--- config.mk ---
export PLATFORM = ihp-sg13g2
export DESIGN_NAME = ddr4_cmd_sequencer
export DESIGN_NICKNAME = d
export VERILOG_FILES = /design/src/rtl/ddr4_cmd_sequencer.sv
export SDC_FILE = /design/constraint.sdc
export NUM_CORES = 1
export LEC_CHECK = 0
export BUFFER_PORTS_ARGS = -buffer_cell sg13g2_buf_1
export CAP_MARGIN = 20
export CORE_AREA = 24 24 463 466
export DETAILED_ROUTE_END_ITERATION = 7
export DIE_AREA = 0 0 487 490
export PLACE_DENSITY = 0.73
export SYNTH_ARGS = -nofsm -noshare
export SYNTH_HDL_FRONTEND = slang
export SYNTH_SLANG_ARGS = --single-unit
--- constraint.sdc ---
create_clock -name clk_in -period 2.17 [get_ports clk_in]
set_clock_uncertainty 0.1 [all_clocks]
set_input_delay 0.217 -clock clk_in [delete_from_list [all_inputs] [get_ports clk_in]]
set_output_delay 0.217 -clock clk_in [all_outputs]
set_load 0.01 [all_outputs]
--- src/rtl/ddr4_cmd_sequencer.sv ---
// DDR4 command sequencer: one 64-byte line read/write at a time, open-page policy,
// per-bank open-row tracking and periodic all-bank refresh serviced from IDLE.
module ddr4_cmd_sequencer #(
  parameter int PADDR_BITS         = 19,
  parameter int ROW_BITS           = 8,
  parameter int COL_BITS           = 4,
  parameter int WIDTH              = 64,
  parameter int BURST_LEN          = 8,
  parameter int CAS_LATENCY        = 22,
  parameter int ACTIVATION_LATENCY = 8,
  parameter int PRECHARGE_LATENCY  = 5,
  parameter int REFRESH_CYCLE      = 5120,
  parameter int REFRESH_LATENCY    = 16
) (
  input  logic                       clk_in,
  input  logic                       rst_in,
  input  logic                       req_valid_in,
  output logic                       req_ready_out,
  input  logic [PADDR_BITS-1:0]      req_addr_in,
  input  logic                       req_we_in,
  input  logic [BURST_LEN*WIDTH-1:0] req_wdata_in,
  output logic                       resp_valid_out,
  input  logic                       resp_ready_in,
  output logic [BURST_LEN*WIDTH-1:0] resp_data_out,
  output logic                       cs_N_out,
  output logic                       act_out,
  output logic [16:0]                addr_out,
  output logic [1:0]                 bg_out,
  output logic [1:0]                 ba_out,
  output logic [WIDTH-1:0]           dq_out,
  output logic                       dq_oe_out,
  input  logic [WIDTH-1:0]           dq_in
);

  localparam int LINE_W    = BURST_LEN * WIDTH;
  localparam int ADDR_W    = 17;
  localparam int BANK_BITS = 3;
  localparam int NUM_BANKS = 1 << BANK_BITS;
  localparam int LINE_LSB  = 6;
  localparam int BANK_LSB  = LINE_LSB + 1;
  localparam int ROW_LSB   = BANK_LSB + BANK_BITS;
  localparam int BEAT_W    = $clog2(BURST_LEN);
  localparam int CNT_MAX   = CAS_LATENCY + BURST_LEN + REFRESH_LATENCY
                           + ACTIVATION_LATENCY + PRECHARGE_LATENCY;
  localparam int CNT_W     = $clog2(CNT_MAX + 1);
  localparam int REF_W     = $clog2(REFRESH_CYCLE);

  localparam logic [2:0] CMD_RD  = 3'b101;
  localparam logic [2:0] CMD_WR  = 3'b100;
  localparam logic [2:0] CMD_PRE = 3'b010;
  localparam logic [2:0] CMD_REF = 3'b001;

  typedef enum logic [3:0] {
    S_IDLE,
    S_PRE,
    S_PRE_WAIT,
    S_ACT,
    S_ACT_WAIT,
    S_RW,
    S_DATA,
    S_RESP,
    S_RPRE,
    S_RPRE_WAIT,
    S_REF,
    S_REF_WAIT
  } state_e;

  state_e               state_q, state_d;
  logic [CNT_W-1:0]     cnt_q, cnt_d;
  logic [REF_W-1:0]     ref_cnt_q;
  logic                 ref_pending_q;
  logic [NUM_BANKS-1:0] open_valid_q;
  logic [ROW_BITS-1:0]  open_row_q [NUM_BANKS];

  logic [ROW_BITS-1:0]  row_q;
  logic [BANK_BITS-1:0] bank_q;
  logic                 line_q;
  logic                 we_q;
  logic [LINE_W-1:0]    wdata_q;
  logic [LINE_W-1:0]    rdata_q;

  logic [ROW_BITS-1:0]  row_in;
  logic [BANK_BITS-1:0] bank_in;
  logic                 accept;
  logic                 row_hit;
  logic                 bank_open;
  logic                 any_open;
  logic                 in_burst;
  logic [BEAT_W-1:0]    beat_idx;
  logic                 ref_done;
  logic                 unused_addr_bits;

  assign row_in    = req_addr_in[ROW_LSB +: ROW_BITS];
  assign bank_in   = req_addr_in[BANK_LSB +: BANK_BITS];
  assign unused_addr_bits = ^{req_addr_in[LINE_LSB-1:0],
                              req_addr_in[PADDR_BITS-1:ROW_LSB+ROW_BITS]};

  assign bank_open = open_valid_q[bank_in];
  assign row_hit   = bank_open && (open_row_q[bank_in] == row_in);
  assign any_open  = |open_valid_q;
  assign accept    = (state_q == S_IDLE) && !ref_pending_q && req_valid_in;

  // Data beats occupy counter values CAS_LATENCY .. CAS_LATENCY+BURST_LEN-1 after RD/WR.
  assign in_burst  = (state_q == S_DATA) && (cnt_q >= CNT_W'(CAS_LATENCY));
  assign beat_idx  = BEAT_W'(cnt_q - CNT_W'(CAS_LATENCY));
  assign ref_done  = (state_q == S_REF_WAIT) && (cnt_q == CNT_W'(REFRESH_LATENCY - 1));

  always_ff @(posedge clk_in) begin
    if (rst_in) begin
      state_q       <= S_IDLE;
      cnt_q         <= '0;
      ref_cnt_q     <= '0;
      ref_pending_q <= 1'b0;
      open_valid_q  <= '0;
    end else begin
      state_q <= state_d;
      cnt_q   <= cnt_d;
      if (ref_cnt_q == REF_W'(REFRESH_CYCLE - 1)) begin
        ref_cnt_q     <= '0;
        ref_pending_q <= 1'b1;
      end else begin
        ref_cnt_q <= ref_cnt_q + REF_W'(1);
        if (ref_done) ref_pending_q <= 1'b0;
      end
      case (state_q)
        S_ACT:   open_valid_q[bank_q] <= 1'b1;
        S_PRE:   open_valid_q[bank_q] <= 1'b0;
        S_RPRE:  open_valid_q         <= '0;
        default: if (ref_done) open_valid_q <= '0;
      endcase
    end
  end

  // NOTE: request payload, row table contents and read line are only observed while
  // qualified by reset-cleared control state, so they are plain registers without reset.
  always_ff @(posedge clk_in) begin
    if (accept) begin
      row_q   <= row_in;
      bank_q  <= bank_in;
      line_q  <= req_addr_in[LINE_LSB];
      we_q    <= req_we_in;
      wdata_q <= req_wdata_in;
    end
    if (state_q == S_ACT) open_row_q[bank_q] <= row_q;
    if (in_burst && !we_q) rdata_q[int'(beat_idx)*WIDTH +: WIDTH] <= dq_in;
  end

  // NOTE: every always_comb target gets a default first, so no path can infer a latch.
  always_comb begin
    state_d = state_q;
    cnt_d   = cnt_q;
    case (state_q)
      S_IDLE: begin
        if (ref_pending_q)     state_d = any_open ? S_RPRE : S_REF;
        else if (req_valid_in) state_d = row_hit ? S_RW : (bank_open ? S_PRE : S_ACT);
      end
      S_PRE: begin
        state_d = S_PRE_WAIT;
        cnt_d   = CNT_W'(1);
      end
      S_PRE_WAIT: begin
        if (cnt_q == CNT_W'(PRECHARGE_LATENCY - 1)) state_d = S_ACT;
        else cnt_d = cnt_q + CNT_W'(1);
      end
      S_ACT: begin
        state_d = S_ACT_WAIT;
        cnt_d   = CNT_W'(1);
      end
      S_ACT_WAIT: begin
        if (cnt_q == CNT_W'(ACTIVATION_LATENCY - 1)) state_d = S_RW;
        else cnt_d = cnt_q + CNT_W'(1);
      end
      S_RW: begin
        state_d = S_DATA;
        cnt_d   = CNT_W'(1);
      end
      S_DATA: begin
        if (cnt_q == CNT_W'(CAS_LATENCY + BURST_LEN - 1)) state_d = S_RESP;
        else cnt_d = cnt_q + CNT_W'(1);
      end
      S_RESP: begin
        if (resp_ready_in) state_d = S_IDLE;
      end
      S_RPRE: begin
        state_d = S_RPRE_WAIT;
        cnt_d   = CNT_W'(1);
      end
      S_RPRE_WAIT: begin
        if (cnt_q == CNT_W'(PRECHARGE_LATENCY - 1)) state_d = S_REF;
        else cnt_d = cnt_q + CNT_W'(1);
      end
      S_REF: begin
        state_d = S_REF_WAIT;
        cnt_d   = CNT_W'(1);
      end
      S_REF_WAIT: begin
        if (ref_done) state_d = S_IDLE;
        else cnt_d = cnt_q + CNT_W'(1);
      end
      default: state_d = S_IDLE;
    endcase
  end

  // Command bus: driven only in the single command-issue state, otherwise idle (CS_n high).
  always_comb begin
    logic [COL_BITS-1:0] col;
    col      = '0;
    col[BEAT_W] = line_q;
    cs_N_out = 1'b1;
    act_out  = 1'b0;
    addr_out = '0;
    bg_out   = '0;
    ba_out   = '0;
    case (state_q)
      S_ACT: begin
        cs_N_out = 1'b0;
        act_out  = 1'b1;
        addr_out = ADDR_W'(row_q);
        bg_out   = {1'b0, bank_q[2]};
        ba_out   = bank_q[1:0];
      end
      S_PRE: begin
        cs_N_out        = 1'b0;
        addr_out[16:14] = CMD_PRE;
        bg_out          = {1'b0, bank_q[2]};
        ba_out          = bank_q[1:0];
      end
      S_RW: begin
        cs_N_out                = 1'b0;
        addr_out[16:14]         = we_q ? CMD_WR : CMD_RD;
        addr_out[COL_BITS-1:0]  = col;
        bg_out                  = {1'b0, bank_q[2]};
        ba_out                  = bank_q[1:0];
      end
      S_RPRE: begin
        cs_N_out        = 1'b0;
        addr_out[16:14] = CMD_PRE;
        addr_out[10]    = 1'b1;
      end
      S_REF: begin
        cs_N_out        = 1'b0;
        addr_out[16:14] = CMD_REF;
      end
      default: ;
    endcase
  end

  assign req_ready_out  = (state_q == S_IDLE) && !ref_pending_q && !rst_in;
  assign resp_valid_out = (state_q == S_RESP);
  assign resp_data_out  = (state_q == S_RESP && !we_q) ? rdata_q : '0;
  assign dq_oe_out      = in_burst && we_q;
  assign dq_out         = dq_oe_out ? wdata_q[int'(beat_idx)*WIDTH +: WIDTH] : '0;

endmodule
; ---- Word level (Yosys, flattened, before mapping)
; Memory sizes are Yosys's and may differ from the RTL's.
; Cells that the tools add are included.
[word_totals]
reg_bits = 1069
ram_bits = 64
input_bits = 600
output_inout_bits = 602
word_cells = 117
n_memories = 1
[op_classes]
add_sub_neg = 4
n_lt_le_gt_ge = 4
eq_ne = 28
n_shift = 3
mux = 38
bitwise_logic = 3
reduce_logical = 25
[mem_list]
columns = name, words, width, read_ports, rd_clocked_by_memory_dff, wr, line_no
row1 = open_row_q, 8, 8, 1, 0, 1, 73  ; logic [ROW_BITS-1:0] open_row_q [NUM_BANKS];
[op_table]
columns = op, count
row1 = 512-bit bitwise mux, 1
row2 = 512-bit 2-to-1 mux, 1
row3 = 64-bit by 33-bit variable shift with 512-bit output (first input constant), 1
row4 = 512-bit by 10-bit variable part select with 64-bit output, 1
row5 = 64-bit by 33-bit variable part select with 512-bit output, 1
row6 = 64-bit 2-to-1 mux, 1
row7 = 4-bit case mux with 12 select lines, 1
row8 = 4-bit 2-to-1 mux, 9
row9 = 9-bit negation with 33-bit output, 1
row10 = 6-bit case mux with 5 select lines, 1
row11 = 6-bit 2-to-1 mux, 4
row12 = 8-bit case mux with 3 select lines, 1
row13 = 4-bit by 3-bit == test with 1-bit output (second input constant), 4
row14 = 4-bit == test (second input constant), 4
row15 = 2-bit != test (second input constant), 8
row16 = 13-bit by 1-bit adder with 13-bit output (second input constant), 1
row17 = 13-bit == test (second input constant), 1
row18 = 6-bit by 3-bit == test with 1-bit output (second input constant), 2
row19 = 1-bit logical AND, 10
row20 = 1-bit 2-to-1 mux, 10
row21 = 3-bit case mux with 3 select lines, 1
row22 = 8-bit AND, 1
row23 = 4-bit by 2-bit == test with 1-bit output (second input constant), 2
row24 = 8-bit == test, 1
row25 = other kinds (29), 37

; ---- Depth between registers and ports, before layout
; Gate-level depths: netlist of the first run.
[logic_depth]
ltp_word = 7
depth_mapped = 13
depth_no_buf = 7

; ---- Worst setup path before layout of the first run
; Ideal clock, no wire load.
[synth_timing]
path_kind = flip-flop to flip-flop
start = reg state_q[3]
end = reg rdata_q[206]
setup_ps = 118
t_arrival_ps = 1352
t_required_ps = 1952
setup_slack_ps = 601
path_stages_with_launch = 14
n_path_buf = 6
synth_period_minus_slack_ps = 1569
cell_sequence = dfrbpq_1 buf_8 or2_1 buf_4 nor2_2 nor2b_2 nor2b_2 buf_8 nor2b_2 buf_8 nand2_2 buf_8 buf_16 mux2_1
[synth_between]
elab_chain_len = 3
[synth_lines]
columns = element, line_no
row1 = start: declaration, 68  ; state_e state_q, state_d;
row2 = start signal: assignment, 116  ; state_q <= state_d;
row3 = 4-bit by 3-bit == test with 1-bit output, 104  ; assign in_burst = (state_q == S_DATA) && (cnt_q >= CNT_W'(CAS_LATENCY));
row4 = 1-bit logical AND, 104
row5 = 1-bit logical AND, 145  ; if (in_burst && !we_q) rdata_q[int'(beat_idx)*WIDTH +: WIDTH] <= dq_in;
row6 = end signal: indexed assignment, 145
row7 = end: declaration, 80  ; logic [LINE_W-1:0] rdata_q;
; No other way between the ends.
; A chain may end at the register's enable or synchronous reset.

; ---- Worst setup path after layout of the first run
[layout_timing]
start = reg cnt_q[0]
end = out dq_out[52]
[layout_between]
elab_chain_len = 4
word_cells_on_any_way = 6
cone_classes = 1 x add/sub / 1 x order compare / 1 x shift / 1 x mux / 2 x reduce/logical
[layout_lines]
columns = element, line_no
row1 = start: declaration, 69  ; logic [CNT_W-1:0] cnt_q, cnt_d;
row2 = start signal: assignment, 117  ; cnt_q <= cnt_d;
row3 = "parallel branches: the longest is 3 deep, another holds 3-bit subtractor", --
row4 = 64-bit 2-to-1 mux *, 252  ; assign dq_out = dq_oe_out ? wdata_q[int'(beat_idx)*WIDTH +: WIDTH] : '0;
row5 = end: declaration, 30  ; output logic [WIDTH-1:0] dq_out,
; Every way passes the cells marked *.

==> results.cfg, run 1 <==
[outcome]
status = finished, violations left
violations = fanout limit

[setup_path]
critPathBufInv = 5
max_stage_delay_ns = 0.26
cp.arrival_ns = 1.82
cpLargestDelayFamily = buffers and inverters
crit_path_start_kind = flop
slowest_stage = dfrbpq_2
crit_cells = 9
r2r_slack_ns = 0.22
worstRegToRegCells = 9
reg2reg_from = state_q[2]
worstSetupPathType = flop to primary output
worstPathRequired_ns = 1.85
cp-end-kind = primary output
cp_max_fo = 8
worstReg2RegEnd = wdata_q[283]
worstPathCellList = buf_8 -> buf_4 -> buf_4 -> buf_2 -> nand2b_1 -> o21ai_1 -> a22oi_1 -> and3_1 -> buf_2
startpoint = cnt_q[0]

[place]
dp_hpwl_um = 207000
dpl_cell_area_um2 = 112000
finalWeightedCongestion = 0.642
io_buffer_count = 1188
placed_cells = 6585
pre_cts_slack_ns = 0.0499

[clock_tree]
cts.clk_slew.worst_paths_ns = 0.02
clk_latency_ns = 0.42
cts_buffer_depth = 4
cts_tree = built
cts_buffers = 191
clock-sinks = 1133
cts_root_buffer = buf_16
htree_levels = 5

[route]
wire_per_inst_um = 38.5
antenna_violating_nets_post_route = 0
vias_per_cell = 5.80
route.detailed.drc = 0
drt-pass1-iter-count = 5
num_vias = 42992
totalWireLength_um = 285000
drtIter0Drc = 3237

[final_layout]
antennaDiodeCount = 0
fin_cells = 7417
layout-area-overhead-vs-synth_pct = 39.0
fill_cells = 7908
stdcell_area_um2 = 133000
seq_area_um2 = 55500
drive_above_1_share = 0.0747
nNetsFinal = 8004
final_cell_mix = 1465 x buf_1, 1168 x mux2_1, 1133 x tiehi
multi_input_area_um2 = 35100
utilization = 0.691
final_common_cell = buf_1

[grt]
antenna_found_initial = 4
grt_util_metal3 = 0.231
grt.total_usage = 0.147
grt-busiest-layer = Metal2
grt_overflow_total = 0
grt_max_degree = 17
grt_pass1_vias = 43911
grtUsagemetal4 = 0.0195
grt_use_metal2 = 0.352
grt_pass1_wl_um = 391000

[die]
die_w_um = 487
rows = 116
io_pins = 1202
core_um2 = 192000
die_area_um2 = 239000
initial_core_util = 0.497
tap_cells = 0
die_h_um = 490

[pwr]
powerDensity_nw_per_um2 = 555
peakVddDrop_v = 0.00997
p_leak_nw = 4980

[sta]
grt_setup_unrepaired = true
drv_fanout = 1
fin_ws_ns = 0.0291
setup_tns_ns = 0
max-slew-margin-rel = 0.854
period_needed_ns = 2.14
timing.final.crit_share = 0.987
slew_viol_final = 0
final_hold_viol_count = 0
fmax_mhz = 467
finalSetupViolCount = 0
worstMarginPinSlew_ns = 0.367

[min_path]
hold_start = dq_in[12]
holdPathStages = 2
hold_class = primary input to flop
min_to = rdata_q[140]

[yosys]
syn_area_um2 = 95600
syn_inst = 4153
synth-main-ff-cell = dfrbpq_1
yosysUniqueCellTypes = 41
avgSynthCellArea_um2 = 23.0
yosysWarningCount = 1
synth_seq_cells = 1133
ys_seq_area_frac = 0.581

[flow_run]
cap_violations = 0
[sequential cells by signal (all words and copies together), names as in the netlist]
name           count
rdata_q          512
wdata_q          512
open_row_q        64
ref_cnt_q         13
open_valid_q       8
row_q              8
cnt_q              6
state_q            4
bank_q             3
line_q             1
ref_pending_q      1
we_q               1
[cell type report]
type,count,area share
Sequential cell,1133,0.418
Inverter,30,0.00128
Timing Repair Buffer,2338,0.185
Clock buffer,206,0.0702
Tie cell,1139,0.0622
Multi-Input combinational cell,2571,0.264
[what timing repair did]
action,CTS,global route
pin swaps,19,89
hold endpoints to repair,957,0
setup buffers,7,37
hold buffers,583,0
endpoints found under the setup margin,448,578
gates resized for setup,133,222
[layer usage]
layer | wire, um | vias to the layer above | part of all wire
Metal3 | 123000 | 1963 | 0.43
Metal2 | 141000 | 20365 | 0.49
Metal4 | 20500 | 38 | 0.072
Metal1 | - | 20626 | -
Metal5 | 477 | - | 0.0017
[cells in the mapped netlist (2+ instances only)]
master | number | area [um2]
xnor2_1 | 15 | 218
xor2_1 | 7 | 102
nor4_1 | 3 | 32.7
a221oi_1 | 18 | 261
nand4_1 | 7 | 76.2
nand3_1 | 11 | 99.8
buf_16 | 20 | 907
mux2_1 | 1168 | 21200
nand2_1 | 17 | 123
or2_1 | 5 | 45.4
nand2_2 | 7 | 76.2
nor2b_1 | 11 | 99.8
buf_2 | 130 | 1180
nor2b_2 | 3 | 38.1
buf_1 | 188 | 1360
buf_8 | 44 | 1040
a22oi_1 | 71 | 770
a21oi_1 | 66 | 599
or3_1 | 3 | 38.1
mux4_1 | 15 | 572
buf_4 | 35 | 508
nor3_1 | 36 | 327
nand2b_1 | 197 | 1790
nand3b_1 | 2 | 25.4
and2_1 | 549 | 4980
dfrbpq_1 | 1133 | 55500
and3_1 | 50 | 635
and4_1 | 4 | 58.1
nor2_1 | 29 | 210
inv_1 | 28 | 152
o21ai_1 | 270 | 2450
a21o_1 | 2 | 25.4
[cell families after synthesis]
group           Yosys count  share of synthesized area
simple gates            939                     0.0913
compound gates          427                     0.0429
xor+xnor                 22                    0.00334
flops                  1133                      0.581
buf+inv                 447                     0.0541
other cells               2                   0.000152
mux                    1183                      0.228
[power by group]
group | internal [mW] | total, mW | switching (mW)
registers | 35.9 | 38.3 | 2.49
logic | 8.28 | 14.9 | 6.58
clock network | 13.8 | 20.5 | 6.72
[worst reg2reg max path, stage by stage, from the launching register on]
cell and delay, ns:
dfrbpq_1 0.18, buf_1 0.16, inv_4 0.05, nand2_2 0.10
nor3_2 0.21, nand2_2 0.19, buf_4 0.16, buf_1 0.21
buf_1 0.26, mux2_1 0.22
[stage by stage]
stage                     power [mW]  hold WS, ns
after floorplan                 47.0        0.190
after global placement          50.2        0.180
after detailed placement        50.6        0.188
after CTS                       71.9      0.00479
after global routing            75.9       0.0259
final                           73.7        0.110
[worst max-delay path by stage]
stage | to
detailed placement | wdata_q[104]
floorplan | rdata_q[206]
global route | dq_out[52]
global placement | wdata_q[381]
CTS | dq_out[57]
finish | dq_out[52]
(Power assumes the default switching activity.)
==> inputs of run 2 (changes only) <==
- CELL_PAD_IN_SITES_DETAIL_PLACEMENT: default -> 2
- CELL_PAD_IN_SITES_GLOBAL_PLACEMENT: default -> 2
- CORE_AREA: 24 24 463 466 -> 24 24 521 524
- DIE_AREA: 0 0 487 490 -> 0 0 545 548
- PLACE_DENSITY: 0.73 -> 0.79
==> results.cfg, run 2 (synthesis results as in run 1) <==
[setup_path]
crit_top_cell = buf_8
cpLargestDelayFamily = compound AO/OA/AOI/OAI gates
worstPathRequired_ns = 1.85
critPathBufInv = 3
crit_path_start_kind = flop
worstSetupPathType = flop to primary output
cp-end-kind = primary output
slowest_stage = a22oi_1
cp.arrival_ns = 2.01
cp_max_fo = 6
worstPathCellList = buf_8 -> or2_2 -> buf_2 -> o21ai_1 -> nand2b_1 -> a22oi_1 -> a221oi_1 -> and2_2 -> buf_8
max_stage_delay_ns = 0.36

[final_layout]
final_common_cell = buf_1
top_regs = rdata_q: 512 flops, wdata_q: 512 flops, open_row_q: 64 flops
drive_above_1_share = 0.107
stdcell_area_um2 = 135000
nNetsFinal = 8029
final_cell_mix = 1313 x buf_1, 1165 x mux2_1, 1133 x tiehi
utilization = 0.550
layout-area-overhead-vs-synth_pct = 41.5

[pwr]
p_total_mw = 79.1
combPwrFrac = 0.234
powerDensity_nw_per_um2 = 585
p_sw_mw = 20.2
p_int_mw = 58.8
pwr-share-seq = 0.495
p_leak_nw = 8010
p_sw_frac = 0.256
clkPwrFrac = 0.271
peakVddDrop_v = 0.0175

[grt]
grt_pass1_vias = 48227
grt_overflow_total = 0
antenna_found_initial = 33
grt_pass1_wl_um = 496000
grt_max_degree = 17
grt.total_usage = 0.154

[clock_tree]
cts_buffer_depth = 4
cts.clk_slew.worst_paths_ns = 0.03
htree_levels = 5
clk_latency_ns = 0.44
cts_buffers = 191
cts_root_buffer = buf_16
clock-sinks = 1133
cts_tree = built

[route]
wl_metal2_um = 204000
route.detailed.drc = 0
wire_per_inst_um = 54.5
drtIter0Drc = 4544
totalWireLength_um = 407000
antenna_violating_nets_post_route = 0
num_vias = 48060
drt-pass1-iter-count = 5
wl_metal3_um = 169000
vias_per_cell = 6.44
wl_metal4_um = 33000

[sta]
worstMarginPinSlew_ns = 0.428
max-slew-margin-rel = 0.829
finalSetupViolCount = 29
period_needed_ns = 2.33
fmax_mhz = 429
drv_fanout = 1
grt_setup_unrepaired = true
fin_ws_ns = -0.162
slew_viol_final = 0
timing.final.crit_share = 1.07
final_hold_viol_count = 0
setup_tns_ns = -1.80

[outcome]
status = finished, violations left
violations = fanout limit, setup timing

[flow_run]
cap_violations = 0

[die]
rows = 131
io_pins = 1202
die_area_um2 = 299000
die_h_um = 548
core_um2 = 246000
tap_cells = 0
die_w_um = 545
initial_core_util = 0.389

[min_path]
hold_class = primary input to flop

[place]
io_buffer_count = 1188
dpl_cell_area_um2 = 112000
finalWeightedCongestion = 0.650
dp_hpwl_um = 246000
==> run 2: cell count changes in the layout (fill, tap and decap cells not counted), moves of 7 or more <==
cell | before | now
antennanp | 0 | 24
and3_1 | 47 | 37
a21oi_1 | 55 | 38
and3_2 | 4 | 14
a21oi_2 | 11 | 28
buf_16 | 215 | 235
buf_2 | 143 | 218
buf_8 | 73 | 115
nor3_2 | 4 | 11
buf_4 | 65 | 102
nor3_1 | 32 | 25
buf_1 | 1465 | 1313
and2_1 | 540 | 511
and2_2 | 9 | 38
==> run 2: area by class of cell <==
class                   instances  area (um2)
fillers                     13847      111000
flip-flops and latches       1133       55500
multi-input cells            2571       35300
repair buffers               2363       26600
clock buffers                 206        9320
tie cells                    1139        8270
inverters                      30         171
diodes                         24         131
==> run 2: worst register-to-register path, delay by kind of cell (launching register included) <==
kind                   cells  stage delay [ns]
muxes                      1             0.22
and+or+nand+nor            3             0.88
DFF                        1             0.22
buffers and inverters      3             0.56
==> run 2: layer usage <==
| layer | GRT usage | vias up | part of all wire |
|---|---|---|---|
| Metal5 | 0.000757 | - | 0.0030 |
| Metal4 | 0.0115 | 81 | 0.081 |
| Metal3 | 0.239 | 2721 | 0.41 |
| Metal2 | 0.376 | 24581 | 0.50 |
| Metal1 | - | 20677 | - |
==> run 2: worst paths after layout <==
kind	startpoint	end	slack, ns	depth (start not counted)
max	cnt_q[1]	dq_out[4]	-0.16	9
min	dq_in[1]	rdata_q[65]	0.12	2
max reg2reg	state_q[3]	open_row_q[0][6]	0.06	7
min reg2reg	ref_cnt_q[0]	ref_cnt_q[0]	0.21	1
==> run 2: what timing repair did <==
item                                    4_1_cts  5_1_grt
setup buffers                                40       48
endpoints found under the setup margin      543      530
hold buffers                                585        1
pin swaps                                    87      123
resized for setup                           420      264
hold endpoints to repair                   1004        2
==> run 2: metrics by stage <==
step	hold slack, ns	setup slack, ns	std cells
global route	0.0169	-0.339	7465
finish	0.124	-0.162	7466
detailed placement	0.200	0.102	6576
floorplan	0.190	0.601	5290
CTS	0.00510	-0.116	7403
global placement	0.178	0.109	6576
==> run 2: power groups by stage <==
stage	logic, mW	registers (mW)	clock network, mW
after CTS	15.2	38.1	20.7
after detailed placement	13.3	38.3	0
after global placement	12.9	38.1	0
after global routing	19.3	39.5	22.1
after floorplan	9.79	37.2	0
final	18.5	39.2	21.4
